`config.mk`:
```
export PLATFORM = ihp-sg13g2
export DESIGN_NAME = byte_strip_lane_scheduler
export DESIGN_NICKNAME = d
export VERILOG_FILES = /design/src/rtl/byte_strip_pkg.sv /design/src/rtl/lane_hold_reg.sv /design/src/rtl/byte_strip_lane_scheduler.sv
export SDC_FILE = /design/constraint.sdc
export NUM_CORES = 1
export LEC_CHECK = 0
export ABC_AREA = 0
export ABC_CLOCK_PERIOD_IN_PS = 1700
export BUFFER_PORTS_ARGS = -buffer_cell sg13g2_buf_2
export CORE_UTILIZATION = 28
export CTS_BUF_LIST = sg13g2_buf_4 sg13g2_buf_8 sg13g2_buf_16
export CTS_CLUSTER_SIZE = 5
export DETAILED_ROUTE_END_ITERATION = 6
export PLACE_DENSITY = 0.49
export SLEW_MARGIN = 10
export SYNTH_ARGS = -nofsm -noshare
export SYNTH_HDL_FRONTEND = slang
export SYNTH_SLANG_ARGS = --single-unit
```
`constraint.sdc`:
```
create_clock -name clk2f -period 1.7 [get_ports clk2f]
set_input_delay 0.255 -clock clk2f [delete_from_list [all_inputs] [get_ports clk2f]]
set_output_delay 0.255 -clock clk2f [all_outputs]
set_load 0.005 [all_outputs]
```
`src/rtl/byte_strip_pkg.sv`:
```
// rtl/byte_strip_pkg.sv - shared types and constants for the byte-striping lane scheduler
package byte_strip_pkg;

    localparam int WORD_W    = 9;
    localparam int VALID_BIT = 8;

    typedef enum logic [1:0] {
        IDLE = 2'd0,
        ODD  = 2'd1,
        PAD  = 2'd2
    } state_e;

    // Lane enable encodings: bit0 = lane0, bit1 = lane1
    localparam logic [1:0] CFG_OFF  = 2'b00;
    localparam logic [1:0] CFG_L0   = 2'b01;
    localparam logic [1:0] CFG_L1   = 2'b10;
    localparam logic [1:0] CFG_BOTH = 2'b11;

    localparam logic [7:0] DEFAULT_PAD_BYTE = 8'hBC;

endpackage

```
`src/rtl/lane_hold_reg.sv`:
```
// rtl/lane_hold_reg.sv - one-entry lane beat holding register with completion counter
//   clk_i, reset_i : clock, synchronous active-high reset
//   load_i, byte_i : load {1, byte_i}; caller only loads when free_o is high
//   ready_i        : lane consumer accepts the held beat this cycle
//   free_o         : register can take a new beat this cycle
//   beat_o         : held beat, [8] = valid
//   cnt_o          : completed handshakes, wraps
module lane_hold_reg
    import byte_strip_pkg::*;
#(
    parameter int CNT_W = 16
) (
    input  logic              clk_i,
    input  logic              reset_i,
    input  logic              load_i,
    input  logic [7:0]        byte_i,
    input  logic              ready_i,
    output logic              free_o,
    output logic [WORD_W-1:0] beat_o,
    output logic [CNT_W-1:0]  cnt_o
);

    logic [WORD_W-1:0] beat_q, beat_d;
    logic [CNT_W-1:0]  cnt_q, cnt_d;
    logic              done;

    always_comb begin
        done   = beat_q[VALID_BIT] && ready_i;
        // Free in the completing cycle so back-to-back beats need no bubble
        free_o = !beat_q[VALID_BIT] || ready_i;
        beat_d = beat_q;
        if (done) begin
            beat_d = '0;
        end
        if (load_i) begin
            beat_d = {1'b1, byte_i};
        end
        cnt_d = cnt_q + CNT_W'(done);
    end

    // Reset drops a held beat without counting it
    always_ff @(posedge clk_i) begin
        if (reset_i) begin
            beat_q <= '0;
            cnt_q  <= '0;
        end else begin
            beat_q <= beat_d;
            cnt_q  <= cnt_d;
        end
    end

    assign beat_o = beat_q;
    assign cnt_o  = cnt_q;

endmodule

```
`src/rtl/byte_strip_lane_scheduler.sv`:
```
// rtl/byte_strip_lane_scheduler.sv - alternates an input byte stream onto two lanes with pad alignment
//   clk2f, reset         : clock, synchronous active-high reset
//   in_data, in_ready    : input word [8]=valid [7:0]=byte, accepted when valid && in_ready
//   lane_en              : requested lane enables, sampled only between byte pairs
//   lane0/1, lane0/1_ready : registered lane beats and their consumer handshakes
//   sent0, sent1         : completed beats per lane (lane1 includes pads)
//   busy                 : pair in progress or a lane still holds a beat
module byte_strip_lane_scheduler
    import byte_strip_pkg::*;
#(
    parameter logic [7:0] PAD_BYTE = DEFAULT_PAD_BYTE,
    parameter int         PAD_WAIT = 4,
    parameter int         CNT_W    = 16
) (
    input  logic              clk2f,
    input  logic              reset,
    input  logic [WORD_W-1:0] in_data,
    output logic              in_ready,
    input  logic [1:0]        lane_en,
    input  logic              lane0_ready,
    input  logic              lane1_ready,
    output logic [WORD_W-1:0] lane0,
    output logic [WORD_W-1:0] lane1,
    output logic [CNT_W-1:0]  sent0,
    output logic [CNT_W-1:0]  sent1,
    output logic              busy
);

    state_e     state_q, state_d;
    logic [1:0] cfg_q, cfg_d;
    logic [7:0] timer_q, timer_d;
    logic       free0, free1;
    logic       load0, load1;
    logic [7:0] byte1;
    logic       tgt1;
    logic       accept;
    logic       stall;

    always_comb begin
        state_d = state_q;
        cfg_d   = cfg_q;
        timer_d = timer_q;
        load0   = 1'b0;
        load1   = 1'b0;
        byte1   = in_data[7:0];

        tgt1     = (state_q == ODD) || (cfg_q == CFG_L1);
        in_ready = !reset && (tgt1 ? free1 : free0)
                   && (state_q != PAD) && (cfg_q != CFG_OFF);
        accept   = in_data[VALID_BIT] && in_ready;
        // Data waiting on a busy lane1 is not idleness; do not count it toward a pad
        stall    = in_data[VALID_BIT] && !free1;

        // Enable changes only take effect between pairs
        if (state_q == IDLE) begin
            cfg_d = lane_en;
        end

        case (state_q)
            IDLE: begin
                timer_d = '0;
                if (accept) begin
                    load0 = !tgt1;
                    load1 = tgt1;
                    if (cfg_q == CFG_BOTH) begin
                        state_d = ODD;
                    end
                end
            end
            ODD: begin
                if (accept) begin
                    load1   = 1'b1;
                    state_d = IDLE;
                    timer_d = '0;
                end else if (!stall) begin
                    timer_d = timer_q + 8'd1;
                    if (timer_d == 8'(PAD_WAIT)) begin
                        state_d = PAD;
                        timer_d = '0;
                    end
                end
            end
            PAD: begin
                byte1 = PAD_BYTE;
                if (free1) begin
                    load1   = 1'b1;
                    state_d = IDLE;
                end
            end
            default: begin
                state_d = IDLE;
                timer_d = '0;
            end
        endcase
    end

    always_ff @(posedge clk2f) begin
        if (reset) begin
            state_q <= IDLE;
            cfg_q   <= CFG_BOTH;
            timer_q <= '0;
        end else begin
            state_q <= state_d;
            cfg_q   <= cfg_d;
            timer_q <= timer_d;
        end
    end

    lane_hold_reg #(.CNT_W(CNT_W)) u_lane0 (
        .clk_i   (clk2f),
        .reset_i (reset),
        .load_i  (load0),
        .byte_i  (in_data[7:0]),
        .ready_i (lane0_ready),
        .free_o  (free0),
        .beat_o  (lane0),
        .cnt_o   (sent0)
    );

    lane_hold_reg #(.CNT_W(CNT_W)) u_lane1 (
        .clk_i   (clk2f),
        .reset_i (reset),
        .load_i  (load1),
        .byte_i  (byte1),
        .ready_i (lane1_ready),
        .free_o  (free1),
        .beat_o  (lane1),
        .cnt_o   (sent1)
    );

    assign busy = (state_q != IDLE) || lane0[VALID_BIT] || lane1[VALID_BIT];

endmodule
```
* Word level (Yosys, flattened, before mapping) *
Index checks and enable logic that the tools add are counted.

storage, ports and cells
  register bits = 62
  input bits = 15
  output and inout bits = 52
  word-level logic and storage cells = 69

operators by class
  $add $sub $neg = 3
  eq/ne operators = 11
  muxes and demuxes = 23
  bitwise operators = 1
  reductions and logical operators = 24

operator list
  operator                                               number
  2-to-1 mux 9 bit                                       4
  adder 16 x 1 -> 16 bit                                 2
  2-to-1 mux 8 bit                                       4
  one-hot mux 8 bit (2 select lines)                     1
  2-to-1 mux 2 bit                                       6
  adder 8 x 1 -> 8 bit, second input constant            1
  equality test 8 x 3 -> 1 bit, second input constant    1
  nonzero test 2 bit                                     4
  logical AND 1 bit                                      7
  equality test 2 bit, second input constant             3
  2-to-1 mux 1 bit                                       6
  inequality test 2 bit, second input constant           3
  one-hot mux 2 bit (3 select lines)                     1
  logical NOT 1 bit                                      5
  logical OR 1 bit                                       5
  AND reduction 5 bit                                    1
  inequality test 3 x 2 -> 1 bit, second input constant  1
  inequality test 3 bit, second input constant           1
  one-hot mux 1 bit (3 select lines)                     1
  equality test 2 x 1 -> 1 bit, second input constant    1
  logical NOT 2 bit                                      1
  inequality test 2 x 1 -> 1 bit, second input constant  1
  AND reduction 2 bit                                    1
  NOT 1 bit                                              1

* Depth between registers and ports, before layout *
Gate-level depths: netlist (run 1).

  word-level depth = 10
  gate-level depth with buffers = 7
  mapped depth without buffers = 5

* By module *
From an unflattened synthesis (run 1), not the netlist that was laid out.

second synthesis, totals
  cell total of the unflattened synthesis = 354
  area total of the unflattened synthesis = 5950.6 sq um

by module, submodules not included
  module                     instances  cells each  area an instance (sq um)  seq. area each (sq um)
  lane_hold_reg              2          120         2166.1                    1224.7
  byte_strip_lane_scheduler  1          114         1618.4                    587.9

* Least setup slack after synthesis (run 1) *
No wires, ideal clock.

  path type = flip-flop to flip-flop
  start = register state_q[1]
  end = register u_lane1.beat_q[5] (netlist: u_lane1.beat_o[5])
  setup time = 119 ps
  data arrival time = 1068 ps
  required time = 1581 ps
  slack = 513 ps
  cell stages (with the launch flop) = 8
  buffers on the path = 2
  period minus slack after synthesis = 1187 ps
  path through = dfrbpq_1 buf_16 nand2b_1 a21oi_1 nor4_2 buf_8 nor3_1 a21o_1

on the way
  word-level cells in the longest chain between the ends = 10
  elaborated cells between the ends (all ways) = 16
  classes of those cells = eq/ne: 3; mux: 6; reduce/logical: 7

RTL lines
  element                                                        line                                                              text
  start: declaration                                             byte_strip_lane_scheduler.sv:29                                   state_e state_q, state_d;
  start signal: assignment                                       byte_strip_lane_scheduler.sv:103                                  state_q <= state_d;
  equality test 2 x 1 -> 1 bit                                   byte_strip_lane_scheduler.sv:47, byte_strip_lane_scheduler.sv:59
  logical OR 1 bit                                               byte_strip_lane_scheduler.sv:47                                   tgt1 = (state_q == ODD) || (cfg_q == CFG_L1);
  2-to-1 mux 1 bit                                               byte_strip_lane_scheduler.sv:48                                   in_ready = !reset && (tgt1 ? free1 : free0)
  logical AND 1 bit                                              byte_strip_lane_scheduler.sv:48
  logical AND 1 bit (2 in a row)                                 byte_strip_lane_scheduler.sv:49                                   && (state_q != PAD) && (cfg_q != CFG_OFF);
  logical AND 1 bit                                              byte_strip_lane_scheduler.sv:50                                   accept = in_data[VALID_BIT] && in_ready;
  2-to-1 mux 1 bit, on equally long branches                     byte_strip_lane_scheduler.sv:71, byte_strip_lane_scheduler.sv:62
  one-hot mux 1 bit (3 select lines)                             byte_strip_lane_scheduler.sv:59                                   case (state_q)
  2-to-1 mux 9 bit / nonzero test 2 bit (equally long branches)  --
  end signal: assignment                                         lane_hold_reg.sv:47                                               beat_q <= beat_d;
  end: declaration                                               lane_hold_reg.sv:23                                               logic [WORD_W-1:0] beat_q, beat_d;

Several ways; a longest one is shown, not always the timed one.
A chain may end at the register's enable or synchronous reset.

* Final worst setup path (run 1) *
  start = register state_q[0]
  end = output in_ready

on the way
  word-level cells in the longest chain between the ends = 6
  elaborated cells between the ends (all ways) = 7
  classes of those cells = eq/ne: 2; mux: 1; reduce/logical: 4

RTL lines
  element                             line                             text
  equality test 2 x 1 -> 1 bit        byte_strip_lane_scheduler.sv:47
  logical OR 1 bit                    byte_strip_lane_scheduler.sv:47
  2-to-1 mux 1 bit                    byte_strip_lane_scheduler.sv:48
  logical AND 1 bit                   byte_strip_lane_scheduler.sv:48
  logical AND 1 bit (*) (2 in a row)  byte_strip_lane_scheduler.sv:49
  end: declaration                    byte_strip_lane_scheduler.sv:18  output logic in_ready,

Mark *: on every way between the ends. The rest lies on a longest branch, timed or not.

==> results of run 1 <==
[cell type report]
type / instances / area, µm²
Timing Repair Buffer: 87 / 751
Clock inverter: 2 / 10.9
Multi-Input combinational cell: 249 / 2530
Clock buffer: 17 / 749
Tie cell: 62 / 450
Inverter: 5 / 27.2
Sequential cell: 62 / 3040
Fill cell: 1277 / 12400
[per-layer routing]
layer	track usage, %	wire, µm	up-vias
Metal1	-	-	1439
Metal2	11.4	5690	1163
Metal3	8.52	5350	27
Metal4	0	106	0
Metal5	0	0	-
[per-stage QoR]
stage | total power [mW] | hold slack (ns) | std cells
floorplan | 2.15 | 0.278 | 390
detailed placement | 2.22 | 0.286 | 465
global placement | 2.22 | 0.286 | 465
finish | 4.14 | 0.148 | 484
global route | 4.27 | 0.115 | 484
CTS | 4.18 | 0.130 | 484
[sequential cells by signal, summed over array words and instances (netlist names)]
register	cells
state_q	2
cfg_q	2
u_lane1.cnt_o	16
u_lane0.cnt_o	16
u_lane1.beat_o	9
timer_q	8
u_lane0.beat_o	9
[power by group through the flow]
stage	combinational (mW)	clock (mW)	sequential, mW
2_1_floorplan	0.104	0	2.04
3_3_place_gp	0.168	0	2.05
3_5_place_dp	0.169	0	2.05
4_1_cts	0.170	1.98	2.03
5_1_grt	0.191	2.05	2.03
6_report	0.169	1.94	2.03
[kinds of logic (layout without fill, tap and decap cells)]
group	count (synthesis)	in the layout
compound gates	56	56
xor+xnor	28	28
buf+inv	17	111
flops	62	62
mux	2	2
other cells	1	62
simple gates	163	163
[layout by cell type, fill, tap and decap left out, drive strengths merged, types with 3 or more instances in the layout]
| cell type | Yosys | routed |
|---|---|---|
| dfrbpq | 62 | 62 |
| nand3 | 11 | 11 |
| nor2b | 8 | 8 |
| nand4 | 9 | 9 |
| nor3 | 15 | 15 |
| nand2 | 30 | 30 |
| nor2 | 38 | 38 |
| or3 | 4 | 4 |
| buf | 12 | 104 |
| o21ai | 30 | 30 |
| inv | 5 | 7 |
| or2 | 4 | 4 |
| nor4 | 6 | 6 |
| a21o | 5 | 5 |
| xnor2 | 9 | 9 |
| a21oi | 16 | 16 |
| and4 | 5 | 5 |
| and3 | 3 | 3 |
| a221oi | 3 | 3 |
| and2 | 5 | 5 |
| nand3b | 13 | 13 |
| tiehi | 1 | 62 |
| nand2b | 11 | 11 |
| xor2 | 19 | 19 |
[path summary, 6_finish.rpt]
| check | depth (start not counted) | startpoint | to | slack (ns) |
|---|---|---|---|---|
| setup / recovery | 4 | state_q[0] | in_ready | 0.23 |
| hold reg to reg | 2 | u_lane0.beat_o[4] | u_lane0.beat_o[4] | 0.29 |
| hold / removal | 3 | in_data[4] | u_lane0.beat_o[4] | 0.15 |
| setup reg to reg | 7 | u_lane1.beat_o[8] | u_lane1.cnt_o[9] | 0.36 |
[worst max-delay path, delay by kind of cell, from the launching register on]
| kind | cells | cell delay, ns |
|---|---|---|
| DFF | 1 | 0.26 |
| buffers and inverters | 1 | 0.14 |
| and+or+nand+nor | 3 | 0.52 |
==> impl_results.md, run 1 <==
* Run status: finished with violations
* Failing checks: max-fanout violations
* CTS Hold Buffers Added at 0
* Relative slew slack at 87.2%
* Cell-internal power at 3.49 mW
* Largest family of logic cells by synthesized area: simple AND/OR/NAND/NOR gates
* Final setup viols at 0
* Final core utilization at 37.8%
* Remaining global-route overflow at 0
* Setup repair bufs after CTS at 0
* Worst Setup End Kind: output pin
* Avg Cell Area, Syn at 17.5 µm²
* Maxcap violations at 0
* Final worst slack at 0.234 ns
* Most frequent cell after synthesis: dfrbpq_1
* CTS root buffer: buf_8
* Worst Skew at 0.0128 ns
* Core Footprint at 20000 µm²
* CP Data Arrival Time at 1.21 ns
* Final WL at 11.2 mm
* Switching share of total power at 15.7%
* Max-fanout violation count at 1
* Mapped Area at 5760 µm²
* Maximum VDD drop at 0.00541 V
* Worst hold path class: primary input to flop
* Compound-Gate Fraction of Synth Area at 9.47%
* Design area at 7560 µm²
* Via density per instance at 5.43
* Ys Warns at 1
* Worst Tran Pin Value at 0.320 ns
* CTS max path bufs at 2
* Dpl hpwl at 8.70 mm
* First-pass GRT wire length at 17.4 mm
* Static Leakage at 816 nW
* DIE WIDTH at 178 µm
* Worst path max stage delay at 0.26 ns
* Simple-gate share of the synthesized area at 26.7%
* DRT iter0 DRCs at 110
* RSZ-0062 raised after global routing: false
* Tapcells at 0
* Max Clk Rate at 0.682 GHz
* Clock share of power at 46.9%
* I/O Pins at 67
* Gpl congestion at 0.517
* Vias in the first global route at 2780
* Slowest-stage cell, CP: dfrbpq_1
* Slew Limit Fails at 0
* Post-synth top area share at 52.7%
* Gr usage total at 4.92%
* Main synth FF type: dfrbpq_1
* Mux contribution to synthesized area at 0.692%
* P_sw at 651 µW
* Critical path class: flop to output pin
* Die Span Y at 178 µm
* Synthesis-stage register bit count at 62
* Initial cell density of the core at 28.8%
* Reg power frac at 49.0%
* Routed Antenna Nets at 0
* Fin crit share at 86.3%
* Worst EP required at 1.44 ns
* Wire length per cell at 23.0 µm
* Diodes inserted at 0
* Die area at 31900 µm²
* Synthesized instance count at 329
* Setup TNS at 0 ns
* Final nets at 499
* Rows at 37
* CTS sink count at 62
* Area Overhead vs Synth at 31.1%
* Yosys top cell by area: dfrbpq_1
* CTS clk-pin slew, worst paths at 0.03 ns
* Number of H-tree levels at 4
* Place WS at 0.274 ns
* Fin. Hold Viols at 0
* Clock Latency Late Sink at 0.29 ns
* Sequential element share of the synthesized area at 52.7%
* Post-synthesis xor/xnor area fraction at 7.05%
* Pre-antenna DRT Iters at 4
* Share of cells above drive strength 1 at 19.0%
* Cts repair resizes at 0
* Crit-path cells: nor2b_1 > nor3_1 > nor4_1 > buf_2
* # port buffers at 66
* Unique masters post-synth at 33
* Startpoint types: flop
* Total CTS buffers at 17
* Via count at 2629
* Peak fanout along the critical path at 8
* Dpl cell area at 6800 µm²
* Comb pwr share at 4.1%
* Fin crit period at 1.47 ns
* DRC at 0
* Synth area leaders: dfrbpq_1, xor2_1, o21ai_1
* Initial antenna violation count at 0
* Largest net degree at the start of global routing at 17
* Post-synth top cells: dfrbpq_1, nor2_1, nand2_1, o21ai_1, xor2_1
* Power Density at 548 nW/µm²
* CTS tree: done
Note: power is estimated with default switching activity, not from simulation.
==> run 2, diff against run 1 <==
--- a/config.mk
+++ b/config.mk
@@ -8,11 +8,13 @@
 export ABC_AREA = 0
 export ABC_CLOCK_PERIOD_IN_PS = 1700
 export BUFFER_PORTS_ARGS = -buffer_cell sg13g2_buf_2
+export CORE_ASPECT_RATIO = 1.75
 export CORE_UTILIZATION = 28
 export CTS_BUF_LIST = sg13g2_buf_4 sg13g2_buf_8 sg13g2_buf_16
 export CTS_CLUSTER_SIZE = 5
 export DETAILED_ROUTE_END_ITERATION = 6
 export PLACE_DENSITY = 0.49
+export RECOVER_POWER = 25
 export SLEW_MARGIN = 10
 export SYNTH_ARGS = -nofsm -noshare
 export SYNTH_HDL_FRONTEND = slang
==> constraint.sdc (replaced) <==
create_clock -name clk2f -period 1.7 [get_ports clk2f]
set_input_delay 0.255 -clock clk2f [delete_from_list [all_inputs] [get_ports clk2f]]
set_output_delay 0.255 -clock clk2f [all_outputs]
set_load 0.02 [all_outputs]
==> run 2 against run 1 <==
- the flow still finishes with violations (max-fanout violations)
- global-route usage increased by 0.32 points
- count of clock-buffer cells in the layout unchanged
- routed wire length increased by 4.0%
- core utilization decreased by 0.13 points
- sequential share of layout area increased by 0.15 points
- sequential power about the same
- combinational power increased by 6%
- critical path type unchanged
==> impl_results.md, run 2 (synthesis results as in run 1) <==
* Startpoint types: flop
* Max Clk Rate at 0.677 GHz (-0.73%)
* Place WS at 0.265 ns (-0.00857 ns)
* Final worst slack at 0.223 ns (-0.0108 ns)
* Origin of the critical flop-to-flop path: u_lane0.beat_o[8]
* Initial antenna violation count at 0 (unchanged)
* Initial cell density of the core at 28.8% (about the same)
* Critical path class: flop to output pin
* Slowest-stage cell, CP: dfrbpq_1
* Commonest non-fill, non-tap cells in the layout: dfrbpq_1, tiehi, buf_1
* Area Overhead vs Synth at 30.7%
* DRT iter0 DRCs at 82 (-25%)
* I/O Pins at 67 (unchanged)
* Static Leakage at 814 nW (-0.17%)
* Slew Limit Fails at 0 (unchanged)
* # port buffers at 66 (unchanged)
* Via count at 2592 (-1.4%)
* CP Data Arrival Time at 1.22 ns (about the same)
* CTS Hold Buffers Added at 0 (unchanged)
* CTS tree: done
* Clock Latency Late Sink at 0.29 ns (about the same)
* Worst Hold Launch: in_data[6]
* Core Footprint at 20000 µm² (about the same)
* DRC at 0 (unchanged)
* Remaining global-route overflow at 0 (unchanged)
* DIE WIDTH at 143 µm (-20%)
* Pre-antenna DRT Iters at 4 (unchanged)
* Worst Skew at 0.00301 ns (-0.00979 ns)
* First-pass GRT wire length at 18.5 mm (+6.1%)
* Dpl cell area at 6810 µm² (+0.21%)
* Dpl hpwl at 9.21 mm (+5.8%)
* Failing checks: max-fanout violations
* Largest net degree at the start of global routing at 17 (unchanged)
* Power Density at 551 nW/µm² (+0.56%)
* CTS max path bufs at 2 (unchanged)
* Gr usage total at 5.24% (+0.32 points)
* Peak fanout along the critical path at 8 (unchanged)
* Via density per instance at 5.33 (-1.8%)
* Maxcap violations at 0 (unchanged)
* Worst path max stage delay at 0.26 ns (about the same)
* Fin crit period at 1.48 ns (+0.0108 ns)
* Die area at 32300 µm² (+1.2%)
* Vias in the first global route at 2788 (+0.29%)
* CP Buf/Inv Count at 2 (+1)
* Top Family by Delay on Critical Path: simple AND/OR/NAND/NOR gates
* Worst EP required at 1.44 ns (about the same)
* Share of cells above drive strength 1 at 14.2% (-4.8 points)
* Run status: finished with violations
* Wire length per cell at 23.9 µm (+3.6%)
* Number of H-tree levels at 4 (unchanged)
* Crit-path cells: buf_1 > nor2b_1 > nor3_1 > nor4_1 > buf_2
* Final WL at 11.6 mm (+4.0%)
* Final core utilization at 37.7% (-0.13 points)
* Gpl congestion at 0.494 (-4.5%)
* Critical Path Start: state_q[1]
* Final setup viols at 0 (unchanged)
* Total power at 4.15 mW (+0.19%)
* Maximum VDD drop at 0.00591 V (+9.3%)
* Tapcells at 0 (unchanged)
* Fin crit share at 86.9% (+0.63 points)
* Diodes inserted at 0 (unchanged)
* RSZ-0062 raised after global routing: false
* Routed Antenna Nets at 0 (unchanged)
* Final nets at 501 (+0.40%)
* Worst hold path class: primary input to flop
* Setup repair bufs after CTS at 0 (unchanged)
* Worst Setup End Kind: output pin
* CTS sink count at 62 (unchanged)
* Setup TNS at 0 ns (unchanged)
* Max-fanout violation count at 1 (unchanged)
* Relative slew slack at 83.3% (-3.9 points)
* CTS clk-pin slew, worst paths at 0.03 ns (about the same)
* Fin. Hold Viols at 0 (unchanged)
* Design area at 7530 µm² (-0.36%)
* CTS root buffer: buf_8
* Total CTS buffers at 17 (unchanged)
* Worst Tran Pin Value at 0.419 ns (+0.0990 ns)
* Rows at 49 (+32%)
* Die Span Y at 225 µm (+26%)
* Cts repair resizes at 0 (unchanged)
## run 2: changes by cell type in the layout (fill, tap and decap cells not counted), sizes merged
cell	before	now
buf	104	106
## run 2: metal layers
layer / track usage, % / vias to the layer above / wire, µm
Metal1: - / 1449 / -
Metal2: 13.7 / 1129 / 6710
Metal3: 7.79 / 14 / 4820
Metal4: 0 / 0 / 76
Metal5: 0 / - / 0
## run 2: worst register-to-register path, stage delays in order, from the launching register on
cell      delay (ns)
dfrbpq_1        0.26
nand4_1         0.28
nor3_2          0.20
nand4_1         0.14
buf_1           0.16
or3_1           0.16
a21oi_1         0.07
## run 2: worst paths after layout
check	endpoint	slack, ns	cells after the start
worst max-delay path	in_ready	0.22	5
worst min-delay path	u_lane1.beat_o[6]	0.15	3
worst max register to register	u_lane0.cnt_o[11]	0.32	6
worst min register to register	u_lane0.beat_o[2]	0.29	2
## run 2: stage by stage
stage | std cells | hold slack (ns)
after global routing | 486 | 0.130
after CTS | 486 | 0.131
after detailed placement | 467 | 0.287
after global placement | 467 | 0.286
final | 486 | 0.145
after floorplan | 390 | 0.278
## run 2: cell type report
class                      count  area [µm²]
inverter                       5        27.2
timing repair buffer          89         724
sequential                    62        3040
multi-input combinational    249        2530
clock inverter                 2        10.9
fill                        1298       12500
tie                           62         450
clock buffer                  17         749
## run 2: power breakdown
group          switching (mW)  total, mW  internal, mW
clock network           0.533       1.94          1.41
logic                   0.111      0.179        0.0686
registers              0.0183       2.03          2.01
==> run 3, diff against run 2 <==
--- a/config.mk
+++ b/config.mk
@@ -9,11 +9,11 @@
 export ABC_CLOCK_PERIOD_IN_PS = 1700
 export BUFFER_PORTS_ARGS = -buffer_cell sg13g2_buf_2
 export CORE_ASPECT_RATIO = 1.75
-export CORE_UTILIZATION = 28
+export CORE_UTILIZATION = 30
 export CTS_BUF_LIST = sg13g2_buf_4 sg13g2_buf_8 sg13g2_buf_16
 export CTS_CLUSTER_SIZE = 5
 export DETAILED_ROUTE_END_ITERATION = 6
-export PLACE_DENSITY = 0.49
+export PLACE_DENSITY = 0.52
 export RECOVER_POWER = 25
 export SLEW_MARGIN = 10
 export SYNTH_ARGS = -nofsm -noshare
==> run 3 against run 2 <==
- the flow still finishes with violations (max-fanout violations)
- combinational power about the same
- worst hold slack got worse by 0.0015 ns
- global-route usage increased by 0.36 points
- final cell count decreased by 1.0%
- clock power about the same
- largest power group unchanged
==> impl_results.md, run 3 (synthesis results as in run 1) <==
* Run status: finished with violations
* Failing checks: max-fanout violations
* # port buffers at 66 (unchanged)
* Worst path max stage delay at 0.26 ns (about the same)
* Final non-filler cell total at 481 (-1.0%)
* Final core utilization at 39.7% (+2.0 points)
* Routed Antenna Nets at 0 (unchanged)
* Area Overhead vs Synth at 30.0%
* Largest net degree at the start of global routing at 17 (unchanged)
* Placed cell count at 462 (-1.1%)
* Origin of the critical flop-to-flop path: u_lane0.beat_o[8]
* Maximum VDD drop at 0.00574 V (-2.9%)
* Wire length per cell at 24.6 µm (+3.2%)
* Crit-path cells: nor2b_1 > nor3_1 > nor4_1 > buf_2
* Via count at 2639 (+1.8%)
* DIE WIDTH at 140 µm (-2.6%)
* Fin. Hold Viols at 0 (unchanged)
* Diodes inserted at 0 (unchanged)
* Final worst slack at 0.195 ns (-0.0282 ns)
* Dpl cell area at 6780 µm² (-0.53%)
* CTS sink count at 62 (unchanged)
* CTS root buffer: buf_8
* First-pass GRT wire length at 18.4 mm (-0.58%)
* Worst Hold Launch: in_data[2]
* Initial antenna violation count at 0 (unchanged)
* Gr usage total at 5.60% (+0.36 points)
* Total CTS buffers at 17 (unchanged)
* Fin crit share at 88.5% (+1.7 points)
* R2r setup slk at 0.33 ns (about the same)
* CTS tree: done
* Maxcap violations at 0 (unchanged)
* Fin crit period at 1.51 ns (+0.0282 ns)
* Setup TNS at 0 ns (unchanged)
* Remaining global-route overflow at 0 (unchanged)
* Max Clk Rate at 0.664 GHz (-1.9%)
* CTS max path bufs at 2 (unchanged)
* CP Data Arrival Time at 1.25 ns (+0.03 ns)
* RSZ-0062 raised after global routing: false
* Die Span Y at 218 µm (-2.9%)
* Total power at 4.15 mW (-0.12%)
* Relative slew slack at 86.6% (+3.4 points)
* Max-fanout violation count at 1 (unchanged)
* Via density per instance at 5.49 (+2.9%)
* Peak fanout along the critical path at 8 (unchanged)
* Place WS at 0.285 ns (+0.0193 ns)
* Worst hold slack at 0.144 ns (-0.00155 ns)
* Critical path class: flop to output pin
* Power Density at 553 nW/µm² (+0.37%)
* Final nets at 496 (-1.0%)
* Worst Setup End Kind: output pin
* Clock Latency Late Sink at 0.30 ns (about the same)
* Cts repair resizes at 0 (unchanged)
* Slowest-stage cell, CP: dfrbpq_1
* Design area at 7500 µm² (-0.48%)
* I/O Pins at 67 (unchanged)
* Rows at 48 (-2.0%)
* Layout fillers at 1226 (-5.5%)
* Number of H-tree levels at 4 (unchanged)
* Slew Limit Fails at 0 (unchanged)
* Final setup viols at 0 (unchanged)
* Die area at 30500 µm² (-5.4%)
* Setup repair bufs after CTS at 0 (unchanged)
* CTS Hold Buffers Added at 0 (unchanged)
* Startpoint types: flop
* Tapcells at 0 (unchanged)
* Initial cell density of the core at 30.5% (+1.7 points)
* Worst hold path class: primary input to flop
* Critical Path Start: state_q[0]
* Core Footprint at 18900 µm² (-5.5%)
* DRT iter0 DRCs at 150 (+83%)
* Gpl congestion at 0.480 (-2.9%)
* Pre-antenna DRT Iters at 4 (unchanged)
* CTS clk-pin slew, worst paths at 0.03 ns (about the same)
* Worst Skew at 0.00614 ns (+0.00313 ns)
* Commonest non-fill, non-tap cells in the layout: dfrbpq_1, tiehi, buf_2
* DRC at 0 (unchanged)
* Static Leakage at 743 nW (-8.7%)
* Final WL at 11.9 mm (+2.2%)
* Dpl hpwl at 9.57 mm (+3.9%)
* Worst Tran Pin Value at 0.335 ns (-0.0845 ns)
* Worst EP required at 1.44 ns (about the same)
* Vias in the first global route at 2700 (-3.2%)
* Share of cells above drive strength 1 at 14.3% (+0.15 points)
-- run 3: cell types whose count changed in the layout (fill, tap and decap cells not counted), sizes merged --
cell	delta
buf	-5
-- run 3: cell type report --
type,instances,area (µm²),share of cell area [%]
Tie cell,62,450,6.00
Multi-Input combinational cell,249,2530,33.8
Clock buffer,17,749,10.0
Inverter,5,27.2,0.363
Sequential cell,62,3040,40.5
Clock inverter,2,10.9,0.145
Timing Repair Buffer,84,688,9.17
-- run 3: final timing paths --
check	endpoint	cells past startpoint
worst max-delay path	in_ready	4
worst max register to register	u_lane0.cnt_o[11]	6
worst min-delay path	u_lane0.beat_o[2]	3
worst min register to register	u_lane0.beat_o[5]	2
-- run 3: critical path, delay by kind of cell, from the launching register on --
kind | cells | cell delay (ns)
AND/OR/NAND/NOR | 3 | 0.53
flip-flops | 1 | 0.26
buffers and inverters | 1 | 0.17
-- run 3: routing by layer --
layer / track usage (%) / wire length (µm) / vias to the layer above
Metal5: 0 / 0 / -
Metal1: - / - / 1443
Metal2: 15.7 / 7230 / 1159
Metal4: 0 / 187 / 0
Metal3: 7.64 / 4440 / 37
-- run 3: power by group --
part / switching, mW / total, mW / internal, mW
Sequential: 0.0186 / 2.03 / 2.01
Combinational: 0.111 / 0.178 / 0.0671
Clock: 0.529 / 1.94 / 1.41
Total: 0.658 / 4.15 / 3.49
